==> src/rtl/uart_tx_arbiter.sv <==
// Round-robin arbiter that shares one UART transmitter between NUM_REQ byte
// producers. Captures one byte from the granted requester and pulses tx_start.
// It then waits for tx_done, or for the optional watchdog, before it serves the
// next request.
// Ports:
//   clk, reset        clock and synchronous active-high reset
//   req, req_data     per-requester valid and byte (slice i = req_data[i*DATA_W +: DATA_W])
//   grant             one-hot pulse, byte of requester i captured
//   tx_start, tx_din  launch pulse and byte to the serializer
//   tx_done           serializer completion pulse
//   busy              transfer in progress (LAUNCH or WAIT)
//   active_id         current/last granted requester
//   timeout_err       pulse when the watchdog aborts a transfer
module uart_tx_arbiter #(
  parameter int unsigned NUM_REQ = 4,
  parameter int unsigned DATA_W  = 8,
  parameter int unsigned TIMEOUT = 0
) (
  input  logic                       clk,
  input  logic                       reset,
  input  logic [NUM_REQ-1:0]         req,
  input  logic [NUM_REQ*DATA_W-1:0]  req_data,
  output logic [NUM_REQ-1:0]         grant,
  output logic                       tx_start,
  output logic [DATA_W-1:0]          tx_din,
  input  logic                       tx_done,
  output logic                       busy,
  output logic [$clog2(NUM_REQ)-1:0] active_id,
  output logic                       timeout_err
);

  localparam int unsigned ID_W = $clog2(NUM_REQ);
  localparam int unsigned WD_W = (TIMEOUT > 1) ? $clog2(TIMEOUT) : 1;
  localparam logic [ID_W-1:0] ID_LAST = ID_W'(NUM_REQ - 1);
  localparam logic [WD_W-1:0] WD_LAST = WD_W'(TIMEOUT - 1);

  typedef enum logic [1:0] {ST_IDLE, ST_LAUNCH, ST_WAIT} state_t;

  state_t              state_q, state_d;
  logic [ID_W-1:0]     rr_q, rr_d;
  logic [WD_W-1:0]     wd_q, wd_d;
  logic [NUM_REQ-1:0]  grant_d;
  logic                tx_start_d;
  logic [DATA_W-1:0]   tx_din_d;
  logic                busy_d;
  logic [ID_W-1:0]     active_d;
  logic                timeout_d;

  logic                found;
  logic [ID_W-1:0]     winner;
  logic [ID_W-1:0]     rr_next;

  // First active request scanning from rr_q upward with explicit wrap.
  always_comb begin
    int unsigned idx;
    idx    = 0;
    found  = 1'b0;
    winner = rr_q;
    for (int unsigned k = 0; k < NUM_REQ; k++) begin
      idx = 32'(rr_q) + k;
      if (idx >= NUM_REQ) idx = idx - NUM_REQ;
      if (!found && req[ID_W'(idx)]) begin
        found  = 1'b1;
        winner = ID_W'(idx);
      end
    end
  end

  // Last winner drops to lowest priority.
  assign rr_next = (active_id == ID_LAST) ? '0 : active_id + ID_W'(1);

  // Next-state and registered-output values.
  always_comb begin
    state_d    = state_q;
    rr_d       = rr_q;
    wd_d       = wd_q;
    grant_d    = '0;
    tx_start_d = 1'b0;
    tx_din_d   = tx_din;
    active_d   = active_id;
    timeout_d  = 1'b0;
    case (state_q)
      ST_IDLE: begin
        if (found) begin
          grant_d  = NUM_REQ'(1) << winner;
          tx_din_d = req_data[32'(winner)*DATA_W +: DATA_W];
          active_d = winner;
          state_d  = ST_LAUNCH;
        end
      end
      ST_LAUNCH: begin
        tx_start_d = 1'b1;
        wd_d       = '0;
        state_d    = ST_WAIT;
      end
      ST_WAIT: begin
        // Completion beats the watchdog when both land on the same cycle.
        if (tx_done) begin
          rr_d    = rr_next;
          state_d = ST_IDLE;
        end else if ((TIMEOUT != 0) && (wd_q == WD_LAST)) begin
          timeout_d = 1'b1;
          rr_d      = rr_next;
          state_d   = ST_IDLE;
        end else begin
          wd_d = wd_q + WD_W'(1);
        end
      end
      default: state_d = ST_IDLE;
    endcase
    busy_d = (state_d != ST_IDLE);
  end

  // State and output registers.
  always_ff @(posedge clk) begin
    if (reset) begin
      state_q     <= ST_IDLE;
      rr_q        <= '0;
      wd_q        <= '0;
      grant       <= '0;
      tx_start    <= 1'b0;
      tx_din      <= '0;
      busy        <= 1'b0;
      active_id   <= '0;
      timeout_err <= 1'b0;
    end else begin
      state_q     <= state_d;
      rr_q        <= rr_d;
      wd_q        <= wd_d;
      grant       <= grant_d;
      tx_start    <= tx_start_d;
      tx_din      <= tx_din_d;
      busy        <= busy_d;
      active_id   <= active_d;
      timeout_err <= timeout_d;
    end
  end

endmodule

==> config.mk <==
export PLATFORM = asap7
export DESIGN_NAME = uart_tx_arbiter
export DESIGN_NICKNAME = d
export VERILOG_FILES = /design/src/rtl/uart_tx_arbiter.sv
export SDC_FILE = /design/constraint.sdc
export NUM_CORES = 1
export LEC_CHECK = 0
export BUFFER_PORTS_ARGS = -buffer_cell BUFx2_ASAP7_75t_R
export CORE_AREA = 2 2 8.6 8.8
export CORNER = WC
export CTS_BUF_LIST = BUFx16f_ASAP7_75t_R
export DETAILED_ROUTE_END_ITERATION = 7
export DIE_AREA = 0 0 10.6 10.8
export PLACE_DENSITY = 0.72
export RECOVER_POWER = 100
export SKIP_LAST_GASP = 1
export SLEW_MARGIN = 30
export SYNTH_ARGS = -nofsm -noshare
export SYNTH_HDL_FRONTEND = slang
export SYNTH_SLANG_ARGS = --single-unit
==> constraint.sdc <==
# times in ps, capacitances in fF
create_clock -name clk -period 507 [get_ports clk]
set_input_delay 152.1 -clock clk [delete_from_list [all_inputs] [get_ports clk]]
set_output_delay 152.1 -clock clk [all_outputs]
set_load 1 [all_outputs]
After elaboration in Yosys (flattened, before gate mapping). Index checks and enable logic that the tools add are counted.

Bits in registers: 20. Bits in latches: 0. Memory bits (writable): 0. ROM bits: 0. Output and inout port bits: 17. Memories kept: 0.

Add/sub/neg operators: 8. $mul: 0. Div/mod/pow operators: 0. Magnitude comparators: 8. Equality and inequality tests: 3. Shifts and indexed selects: 2. Muxes and demuxes: 25. Bitwise gates (word level): 2. Reductions and logical operators: 11.

Operators by type and width (count): $shiftx 32x6->8 (1); $mux 2 (11); $lt 2x3->1 const B (4); $ge 3x3->1 const B (3); $mux 1 (9); $bmux 1 s2 (4); $sub 2x1->2 const B (4); $add 2x2->3 const B (2); $pmux 2 s3 (1); $eq 2x2->1 const B (2); $reduce_and 2->1 (2); $shl 1x2->4 const A (1); $add 2x1->3 const B (1); $ge 2x3->1 const B (1); $logic_and 1x1->1 (3); $logic_not 1->1 (3); $reduce_or 3->1 (1); $add 2x1->2 const B (1); $eq 2x1->1 const B (1); $logic_not 2->1 (1); $not 1->1 (2); $reduce_bool 2->1 (1).

Depth between registers and ports, before layout. Gate-level depths: netlist of run 1.

Depth after elaboration: 17. Gate-level depth with buffers: 9. Gate-level depth less buffers: 5.

Least setup slack after synthesis of run 1. No wires, ideal clock.

Path type: input port to flip-flop. Start point: input req[2]. End point: register tx_din[1]. Setup time: 27.3 ps. Data arrival time: 481.2 ps. Required time: 479.7 ps. Slack: -1.6 ps. Stages on the path: 9. Buffers on the path: 4. Cell sequence: BUFx4f > INVx1 > OA211x2 > BUFx6f > OAI21x1 > BUFx6f > AO211x2 > AO32x1 > BUFx3.

Word-level cells in the longest chain between the ends: 13. Elaborated cells between the ends (all ways): 24. Classes of those cells: 1 x shift; 16 x mux; 7 x reduce/logical.

RTL lines: from (decl) (line 21) `input logic [NUM_REQ-1:0] req,`; $bmux 1 s2 (line 62) `if (!found && req[ID_W'(idx)]) begin`; $mux 1 (implied by the code) (line 62); $mux 1 (line 62); $logic_not 1->1 (line 62); $logic_and 1x1->1 (line 62); $mux 1 (line 62); $logic_not 1->1 (line 62); $logic_and 1x1->1 (line 62); $mux 1 (line 62); $logic_not 1->1 (line 62); $logic_and 1x1->1 (line 62); $mux 2 or $mux 1 (tied branches) (line 62); $shiftx 32x6->8 or $reduce_and 2->1 (tied branches); to (signal assigned) (line 132) `tx_din <= tx_din_d;`; to (decl) (line 25) `output logic [DATA_W-1:0] tx_din,`.

Parallel ways exist; a longest one is shown, timed or not. The select of a mux whose other input is x is not followed. A chain may end at the register's enable or synchronous reset.

Worst setup path in the final report of run 1.
Start point: input req[0]. End point: register tx_din[5].

Same word-level chain as after synthesis.

==> flow_summary.json, run 1 <==
{
  "status": "finished, final reports clean",
  "synth_compound_area_share_pct": 38.54,
  "async_reset_ff_share_pct": 0,
  "regArea_um2": 5.832,
  "cts_tree": "built",
  "p_int_mw": 0.09221,
  "viasPerCell": 6.139,
  "hp-class": "reg2reg",
  "detail-route-antenna-nets": 0,
  "vdd_drop_max_mv": 1.590,
  "ctsResizeCount": 0,
  "leakagePower_nw": 272.3,
  "fill_cells": 231,
  "worst-path-max-fanout": 18,
  "pwr-share-comb_pct": 25.7,
  "cts_buffer_depth": 2,
  "cts-root-buf": "BUFx16f",
  "synth_top_area_share_pct": 31.08,
  "powerDensity_nw_per_um2": 5153,
  "ys_types": 27,
  "fmaxAchievable_mhz": 2240,
  "grt_start_max_net_pins": 19,
  "cts_buffers": 3,
  "maxCapViolCount": 0,
  "synth_xor_xnor_area_share_pct": 0.8547,
  "die_w_um": 10.60,
  "setup_viol": 0,
  "path_cells": "BUFx2 > NAND2x1 > OA211x2 > OAI21x1 > BUFx2 > AO211x2 > AO32x1",
  "synth_most_common_cell": "INVx1",
  "port_buffers": 54,
  "syn_inst": 140,
  "finClkSkew_ps": 2.056,
  "cp_common_cell": "BUFx2",
  "dp.cells": 228,
  "crit_type": "in2reg",
  "post-cts-setup-buffer-count": 0,
  "clock-sinks": 20,
  "cp-end-kind": "flip-flop",
  "p_sw_share_pct": 23.73,
  "synth-seq-cells": 20,
  "p_clk_share_pct": 37.1,
  "hpwl_um": 383,
  "initial_utilization_pct": 44.32,
  "rows": 24,
  "fin_hold_ws_ps": 95.21,
  "track_usage_pct": 4.716,
  "place_area_um2": 22.61,
  "ys.flop_type": "DFFHQNx1",
  "sequentialPowerShare_pct": 37.2,
  "routed-wl-m3_um": 201,
  "synthTopCellsByCount": "INVx1 (21), DFFHQNx1 (20), OA211x2 (18)",
  "multiInputGateArea_um2": 9.958,
  "crit_path_max_incr_delay_ps": 80,
  "syn-num-nets": 179,
  "synth_area_um2": 18.76,
  "synth_warnings": 1,
  "grt_pass1_vias": 1369,
  "ios": 56,
  "path_clk_slew_ps": 14,
  "yosysTopAreaCell": "DFFHQNx1",
  "slew_headroom_pct": 63.20,
  "hold_viol": 0,
  "synth_comb_area_leader": "compound AO/OA/AOI/OAI gates",
  "overflow": 0,
  "synth_area_leaders": "DFFHQNx1 (31%), AO211x2 (15%), OA211x2 (11%), INVx1 (4.9%), AO32x1 (4.4%)",
  "critPathLaunchType": "primary input",
  "htree_levels": 1,
  "vias": 1418,
  "die_area_um2": 114.5,
  "rsz0062_at_grt": "no",
  "area_growth_syn_to_layout_pct": 25.41,
  "total_power_mw": 0.1213,
  "syn_area_per_cell_um2": 0.1340,
  "hold_buffers": 0,
  "m2_length_um": 164,
  "tightest_slew_ps": 117.8,
  "diodes": 0,
  "timing.critical_path.slowest_stage_cell": "BUFx2",
  "drt_iter0_markers": 27,
  "totalWireLength_um": 452,
  "yosys.area_share.simple_pct": 13.68,
  "fin_cells": 231,
  "insertion_delay_ps": 50,
  "die_h_um": 10.80,
  "p_switching_mw": 0.02877,
  "post_drt_wl_per_cell_um": 1.957,
  "postLayoutCellArea_um2": 23.53,
  "timing.final.crit_share_pct": 88.06,
  "route.detailed.drc": 0,
  "min_period_ps": 446.4,
  "drv_slew": 0,
  "grt_pass1_wl_um": 682,
  "m4_length_um": 32,
  "required_ps": 535,
  "synth-adder-area-share_pct": 0,
  "first_pass_iters": 3,
  "layout-drive-gt1-share_pct": 57.92,
  "yosysSeqAreaShare_pct": 31.08,
  "core_um2": 42.34,
  "cp.arrival_ps": 474,
  "place_congestion": 0.5260,
  "final.setup.tns_ps": 0,
  "final_nets": 224
}
-- layout make-up --
class                      count  share of cell area, %
timing repair buffer          60                  18.71
tap                           48                  5.948
tie                            1                 0.1859
sequential                    20                  24.78
multi-input combinational     78                  42.32
inverter                      21                  3.965
clock buffer                   3                  4.089
-- cells in the final DEF (no fill, tap or decap) --
cell	Yosys	routed
AND2x2	6	6
AND3x1	6	6
AO211x2	12	12
AO21x1	4	4
AO222x2	2	2
AO22x1	2	2
AO32x1	7	7
AOI21x1	2	2
AOI221x1	1	1
BUFx16f	0	3
BUFx2	8	58
BUFx3	4	2
DFFHQNx1	20	20
INVx1	21	20
INVx2	0	1
NAND2x1	5	5
NOR2x1	2	2
NOR3x1	1	1
OA211x2	18	18
OAI21x1	1	1
OR2x2	2	2
OR2x4	1	1
OR3x1	4	4
OR4x1	1	1
TIELOx1	1	1
XOR2x2	1	1
-- critical path: cells and delay by family --
family          cells  cell delay, ps
simple gates        1              17
compound gates      4             187
buf+inv             2             114
-- power by group through the flow --
| stage | registers (mW) | clock network, mW | logic [mW] |
|---|---|---|---|
| detailed placement | 0.0459 | 0 | 0.0316 |
| global route | 0.0453 | 0.0463 | 0.0329 |
| floorplan | 0.0455 | 0 | 0.0256 |
| finish | 0.0451 | 0.0450 | 0.0312 |
| global placement | 0.0458 | 0 | 0.0310 |
| CTS | 0.0451 | 0.0453 | 0.0317 |
-- per-layer routing --
layer | up-vias | global-route usage [%] | part of all wire [%]
M7 | - | 0 | 0
M2 | 727 | 9.046 | 36
M5 | 0 | 3.079 | 12
M6 | 0 | 0 | 0
M3 | 77 | 9.408 | 44
M4 | 35 | 1.522 | 7.1
M1 | 579 | - | -
-- stage by stage --
| stage | util (%) | setup WS (ps) |
|---|---|---|
| global placement | 53.41 | 21.62 |
| finish | 55.58 | 60.55 |
| detailed placement | 53.41 | 16.11 |
| floorplan | - | 5.472 |
| CTS | 55.68 | 68.64 |
| global route | 55.58 | 49.19 |
-- flip-flops by register name, indices dropped and copies added, names as in the netlist --
register / flops
state_q: 2
active_id: 2
tx_din: 8
grant: 4
busy: 1
tx_start: 1
rr_q: 2
-- kinds of logic after synthesis --
logic type | Yosys count
flops | 20
xor+xnor | 1
buf+inv | 41
simple gates | 28
other cells | 1
compound gates | 49
-- final timing paths --
path,start,endpoint,slack [ps],cells after the start
min,tx_din[3],tx_din[3],95,2
min reg2reg,tx_din[3],tx_din[3],95,2
max reg2reg,rr_q[0],tx_din[5],74,5
max,req[0],tx_din[5],61,7
Note: power is estimated with default switching activity, not from simulation.
==> inputs of run 2 (changes only) <==
--- a/config.mk
+++ b/config.mk
@@ -6,12 +6,12 @@
 export NUM_CORES = 1
 export LEC_CHECK = 0
 export BUFFER_PORTS_ARGS = -buffer_cell BUFx2_ASAP7_75t_R
-export CORE_AREA = 2 2 8.6 8.8
+export CORE_AREA = 2 2 8.3 8.5
 export CORNER = WC
 export CTS_BUF_LIST = BUFx16f_ASAP7_75t_R
 export DETAILED_ROUTE_END_ITERATION = 7
-export DIE_AREA = 0 0 10.6 10.8
-export PLACE_DENSITY = 0.72
+export DIE_AREA = 0 0 10.3 10.5
+export PLACE_DENSITY = 0.75
 export RECOVER_POWER = 100
 export SKIP_LAST_GASP = 1
 export SLEW_MARGIN = 30
==> constraint.sdc (replaced) <==
# times in ps, capacitances in fF
create_clock -name clk -period 415 [get_ports clk]
set_input_delay 124.5 -clock clk [delete_from_list [all_inputs] [get_ports clk]]
set_output_delay 124.5 -clock clk [all_outputs]
set_load 1 [all_outputs]
==> flow_summary.json, run 2 (synthesized netlist as in run 1, its figures left out) <==
{
  "area_growth_syn_to_layout_pct": 31.01,
  "fmaxAchievable_mhz": 2463,
  "rr_startpoint": "rr_q[0]",
  "totalWireLength_um": 464,
  "layout-drive-gt1-share_pct": 60.10,
  "slew_headroom_pct": 69.44,
  "drv_slew": 0,
  "hold_depth": 2,
  "fill_cells": 200,
  "cts-root-buf": "BUFx16f",
  "ff2ff_path_depth": 6,
  "powerDensity_nw_per_um2": 6134,
  "grt_pass1_vias": 1438,
  "crit_path_max_incr_delay_ps": 103,
  "critPathBufInv": 1,
  "die_h_um": 10.50,
  "track_usage_pct": 5.067,
  "final_nets": 234,
  "hp-class": "reg2reg",
  "post_drt_wl_per_cell_um": 1.941,
  "hold_buffers": 0,
  "hold_start": "tx_din[1]",
  "hold_viol": 0,
  "final_common_cell": "BUFx2",
  "diodes": 0,
  "reg2reg_slack_ps": 9,
  "drt_iter0_markers": 22,
  "ios": 56,
  "finClkSkew_ps": 1.577,
  "maxCapViolCount": 0,
  "rows": 23,
  "regMostFlops": "tx_din",
  "grt_start_max_net_pins": 16,
  "largestRegisters": "tx_din: 8 flops, grant: 4 flops",
  "tightest_slew_ps": 97.81,
  "port_buffers": 54,
  "cp-end-kind": "flip-flop",
  "vias": 1479,
  "die_w_um": 10.30,
  "vdd_drop_max_mv": 3.139,
  "worstReg2RegEnd": "tx_din[2]",
  "crit_family": "compound AO/OA/AOI/OAI gates",
  "leakagePower_nw": 296.0,
  "grt_pass1_wl_um": 713,
  "dp.cells": 236,
  "min_period_ps": 405.9,
  "required_ps": 457,
  "initial_utilization_pct": 48.66,
  "fin_cells": 239,
  "path_clk_slew_ps": 14,
  "post-cts-setup-buffer-count": 0,
  "detail-route-antenna-nets": 0,
  "cts_buffer_depth": 2,
  "hpwl_um": 391.2,
  "route.detailed.drc": 0,
  "mostFrequentLayoutCells": "BUFx2 (62), INVx1 (20), DFFHQNx1 (20), OA211x2 (18), AO211x2 (12)",
  "core_um2": 38.56,
  "critPathLaunchType": "flip-flop",
  "worst-path-max-fanout": 8,
  "status": "finished, final reports clean",
  "timing.critical_path.slowest_stage_cell": "DFFHQNx1",
  "largest_reg_flops": 8,
  "setup_viol": 0,
  "cp.arrival_ps": 448,
  "ctsResizeCount": 0,
  "cts_buffers": 3,
  "insertion_delay_ps": 49,
  "whs_endpoint": "tx_din[1]",
  "overflow": 0,
  "viasPerCell": 6.188,
  "crit_type": "reg2reg",
  "final.setup.tns_ps": 0,
  "htree_levels": 1,
  "timing.final.crit_share_pct": 97.82,
  "first_pass_iters": 2,
  "place_congestion": 0.5383,
  "die_area_um2": 108.2,
  "rsz0062_at_grt": "no",
  "path_cells": "BUFx2 > AOI21x1 > OA211x2 > OR2x4 > AND2x2 > AO222x2",
  "clock-sinks": 20,
  "cts_tree": "built"
}
==> run 2: cell types whose count changed in the layout (fill, tap and decap cells not counted) <==
cell	before	now
BUFx6f	0	5
BUFx3	2	3
BUFx2	58	62
==> run 2: final cells by class <==
cell class / count / area (um^2) / share of cell area [%]
Tie cell: 1 / 0.04374 / 0.1779
Sequential cell: 20 / 5.832 / 23.72
Tap cell: 46 / 1.341 / 5.457
Clock buffer: 3 / 0.9623 / 3.915
Timing Repair Buffer: 70 / 5.511 / 22.42
Multi-Input combinational cell: 78 / 9.958 / 40.51
Inverter: 21 / 0.9331 / 3.796
==> run 2: power by group <==
group	total [mW]	internal, mW	leakage (nW)	switching [mW]
sequential	0.0549	0.0528	54.5	0.00204
clock	0.0546	0.0391	21.2	0.0155
combinational	0.0413	0.0232	220	0.0179
==> run 2: worst max path at each step <==
stage                  from        end  depth (start not counted)
global route        rr_q[0]  tx_din[2]                          6
global placement     req[0]  tx_din[2]                          7
detailed placement   req[0]  tx_din[3]                          7
floorplan            req[2]  tx_din[1]                          9
CTS                 rr_q[0]  tx_din[2]                          6
finish              rr_q[0]  tx_din[2]                          6
==> run 2: per-layer routing <==
metal	share of wire, %	track usage, %	wire length, um
M2	36	9.905	168
M3	46	10.07	212
M4	8.4	1.568	39
M5	9.5	3.211	44
M6	0	0	0
M7	0	0	0
==> run 2: worst reg2reg max path: stages (launching register included) <==
cell	delay (ps)
DFFHQNx1	103
BUFx2	52
AOI21x1	17
OA211x2	60
OR2x4	64
AND2x2	42
AO222x2	61
==> run 2: through the flow <==
step	worst slack [ps]	total power, mW	hold WS (ps)	util, %	area, um^2
after floorplan	-56.28	0.08706	96.92	-	18.92
after global placement	-26.78	0.09662	94.65	61.25	23.62
after detailed placement	-36.52	0.09744	95.33	61.25	23.62
after CTS	8.158	0.1515	95.61	63.74	24.58
after global routing	0.2847	0.1548	98.05	63.74	24.58
final	9.060	0.1508	95.32	63.74	24.58
==> inputs of run 3 (changes only) <==
--- a/config.mk
+++ b/config.mk
@@ -9,6 +9,7 @@
 export CORE_AREA = 2 2 8.3 8.5
 export CORNER = WC
 export CTS_BUF_LIST = BUFx16f_ASAP7_75t_R
+export CTS_CLUSTER_DIAMETER = 25
 export DETAILED_ROUTE_END_ITERATION = 7
 export DIE_AREA = 0 0 10.3 10.5
 export PLACE_DENSITY = 0.75
==> constraint.sdc (replaced) <==
# times in ps, capacitances in fF
create_clock -name clk -period 415 [get_ports clk]
set_input_delay 83 -clock clk [delete_from_list [all_inputs] [get_ports clk]]
set_output_delay 83 -clock clk [all_outputs]
set_load 1 [all_outputs]
==> flow_summary.json, run 3 (synthesized netlist as in run 1, its figures left out) <==
{
  "status": "finished, final reports clean",
  "clock-sinks": 20,
  "fmaxAchievable_mhz": 2467,
  "ios": 56,
  "powerDensity_nw_per_um2": 6245,
  "hold_depth": 2,
  "finClkSkew_ps": 1.651,
  "hold_viol": 0,
  "hold_start": "reset",
  "total_power_mw": 0.1491,
  "hpwl_um": 380.5,
  "critPathLaunchType": "flip-flop",
  "rows": 23,
  "cts_buffers": 3,
  "worstReg2RegEnd": "tx_din[2]",
  "dp_slack_ps": -6.331,
  "largestRegisters": "tx_din: 8 flops, grant: 4 flops",
  "crit_type": "reg2reg",
  "worst_slack_ps": 9.579,
  "mostFrequentLayoutCells": "BUFx2 (61), INVx1 (21), DFFHQNx1 (20), OA211x2 (18), AO211x2 (12)",
  "track_usage_pct": 4.986,
  "die_area_um2": 108.2,
  "post-cts-setup-buffer-count": 0,
  "diodes": 0,
  "port_buffers": 54,
  "ctsResizeCount": 0,
  "die_w_um": 10.30,
  "route.detailed.drc": 0,
  "final_nets": 228,
  "cts_buffer_depth": 2,
  "timing.final.crit_share_pct": 97.69,
  "cp-end-kind": "flip-flop",
  "final.setup.tns_ps": 0,
  "tightest_slew_ps": 99.82,
  "overflow": 0,
  "path_clk_slew_ps": 14,
  "regMostFlops": "tx_din",
  "rr_startpoint": "rr_q[0]",
  "m4_length_um": 46,
  "regArea_um2": 5.832,
  "largest_reg_flops": 8,
  "drv_slew": 0,
  "worst-path-max-fanout": 8,
  "ff2ff_path_depth": 6,
  "maxCapViolCount": 0,
  "drt_iter0_markers": 45,
  "htree_levels": 1,
  "insertion_delay_ps": 49,
  "hp-class": "in2reg",
  "m2_length_um": 158,
  "setup_viol": 0,
  "fill_cells": 209,
  "routed-wl-m3_um": 201,
  "area_growth_syn_to_layout_pct": 27.28,
  "min_period_ps": 405.4,
  "multiInputGateArea_um2": 9.958,
  "die_h_um": 10.50,
  "vias": 1479,
  "fin_hold_ws_ps": 56.28,
  "totalWireLength_um": 451,
  "slew_headroom_pct": 68.81,
  "place_congestion": 0.5410,
  "post_drt_wl_per_cell_um": 1.936,
  "hold_buffers": 0,
  "required_ps": 457,
  "final_common_cell": "BUFx2",
  "grt_pass1_vias": 1408,
  "vdd_drop_max_mv": 2.642,
  "core_um2": 38.56,
  "cts-root-buf": "BUFx16f",
  "initial_utilization_pct": 48.66,
  "first_pass_iters": 4,
  "grt_start_max_net_pins": 19,
  "viasPerCell": 6.348,
  "reg2reg_slack_ps": 10,
  "layout-drive-gt1-share_pct": 58.29,
  "leakagePower_nw": 279.7,
  "cts_tree": "built",
  "detail-route-antenna-nets": 0,
  "grt_pass1_wl_um": 702,
  "cp.arrival_ps": 447,
  "rsz0062_at_grt": "no",
  "whs_endpoint": "state_q[1]"
}
## run 3: cell count changes in the layout (fill, tap and decap cells not counted), sizes merged
cell | before | now
BUF | 73 | 67
## run 3: layout make-up
type                    instances  share of cell area (%)
multi-input cells              78                   41.70
flip-flops and latches         20                   24.42
repair buffers                 64                   20.21
well taps                      46                   5.617
clock buffers                   3                   4.029
inverters                      21                   3.846
tie cells                       1                  0.1832
## run 3: worst max path at each step
stage	cells after the start	slack, ps	startpoint	end
after floorplan	7	-26	rr_q[1]	tx_din[1]
after global placement	7	1	req[0]	tx_din[3]
after detailed placement	7	-6	req[0]	tx_din[6]
after CTS	6	9	rr_q[0]	tx_din[2]
after global routing	6	0.6	rr_q[0]	tx_din[2]
final	6	10	rr_q[0]	tx_din[2]
## run 3: metal layers
layer  global-route usage (%)  vias to the layer above  share of wire (%)
M2                      9.825                      740                 35
M1                          -                      587                  -
M3                      9.440                      114                 45
M4                      1.786                       38                 10
M6                          0                        0                  0
M5                      3.440                        0                 10
M7                          0                        -                  0
## run 3: per-stage QoR
step	cells	utilization (%)	cell area [um^2]
2_1_floorplan	140	-	18.76
3_3_place_gp	230	59.66	23.01
3_5_place_dp	230	59.66	23.01
4_1_cts	233	62.16	23.97
5_1_grt	233	61.93	23.88
6_report	233	61.93	23.88
## run 3: critical path, cell delays in order, from the launching register on
cell	delay [ps]
DFFHQNx1	100
BUFx2	52
AOI21x1	17
OA211x2	60
OR2x4	64
AND2x2	42
AO222x2	62
## run 3: power by group
group / total, mW / internal (mW) / leakage, nW / switching [mW]
Clock: 0.0548 / 0.0391 / 21.2 / 0.0157
Sequential: 0.0549 / 0.0529 / 54.5 / 0.00203
Combinational: 0.0394 / 0.0218 / 204 / 0.0174
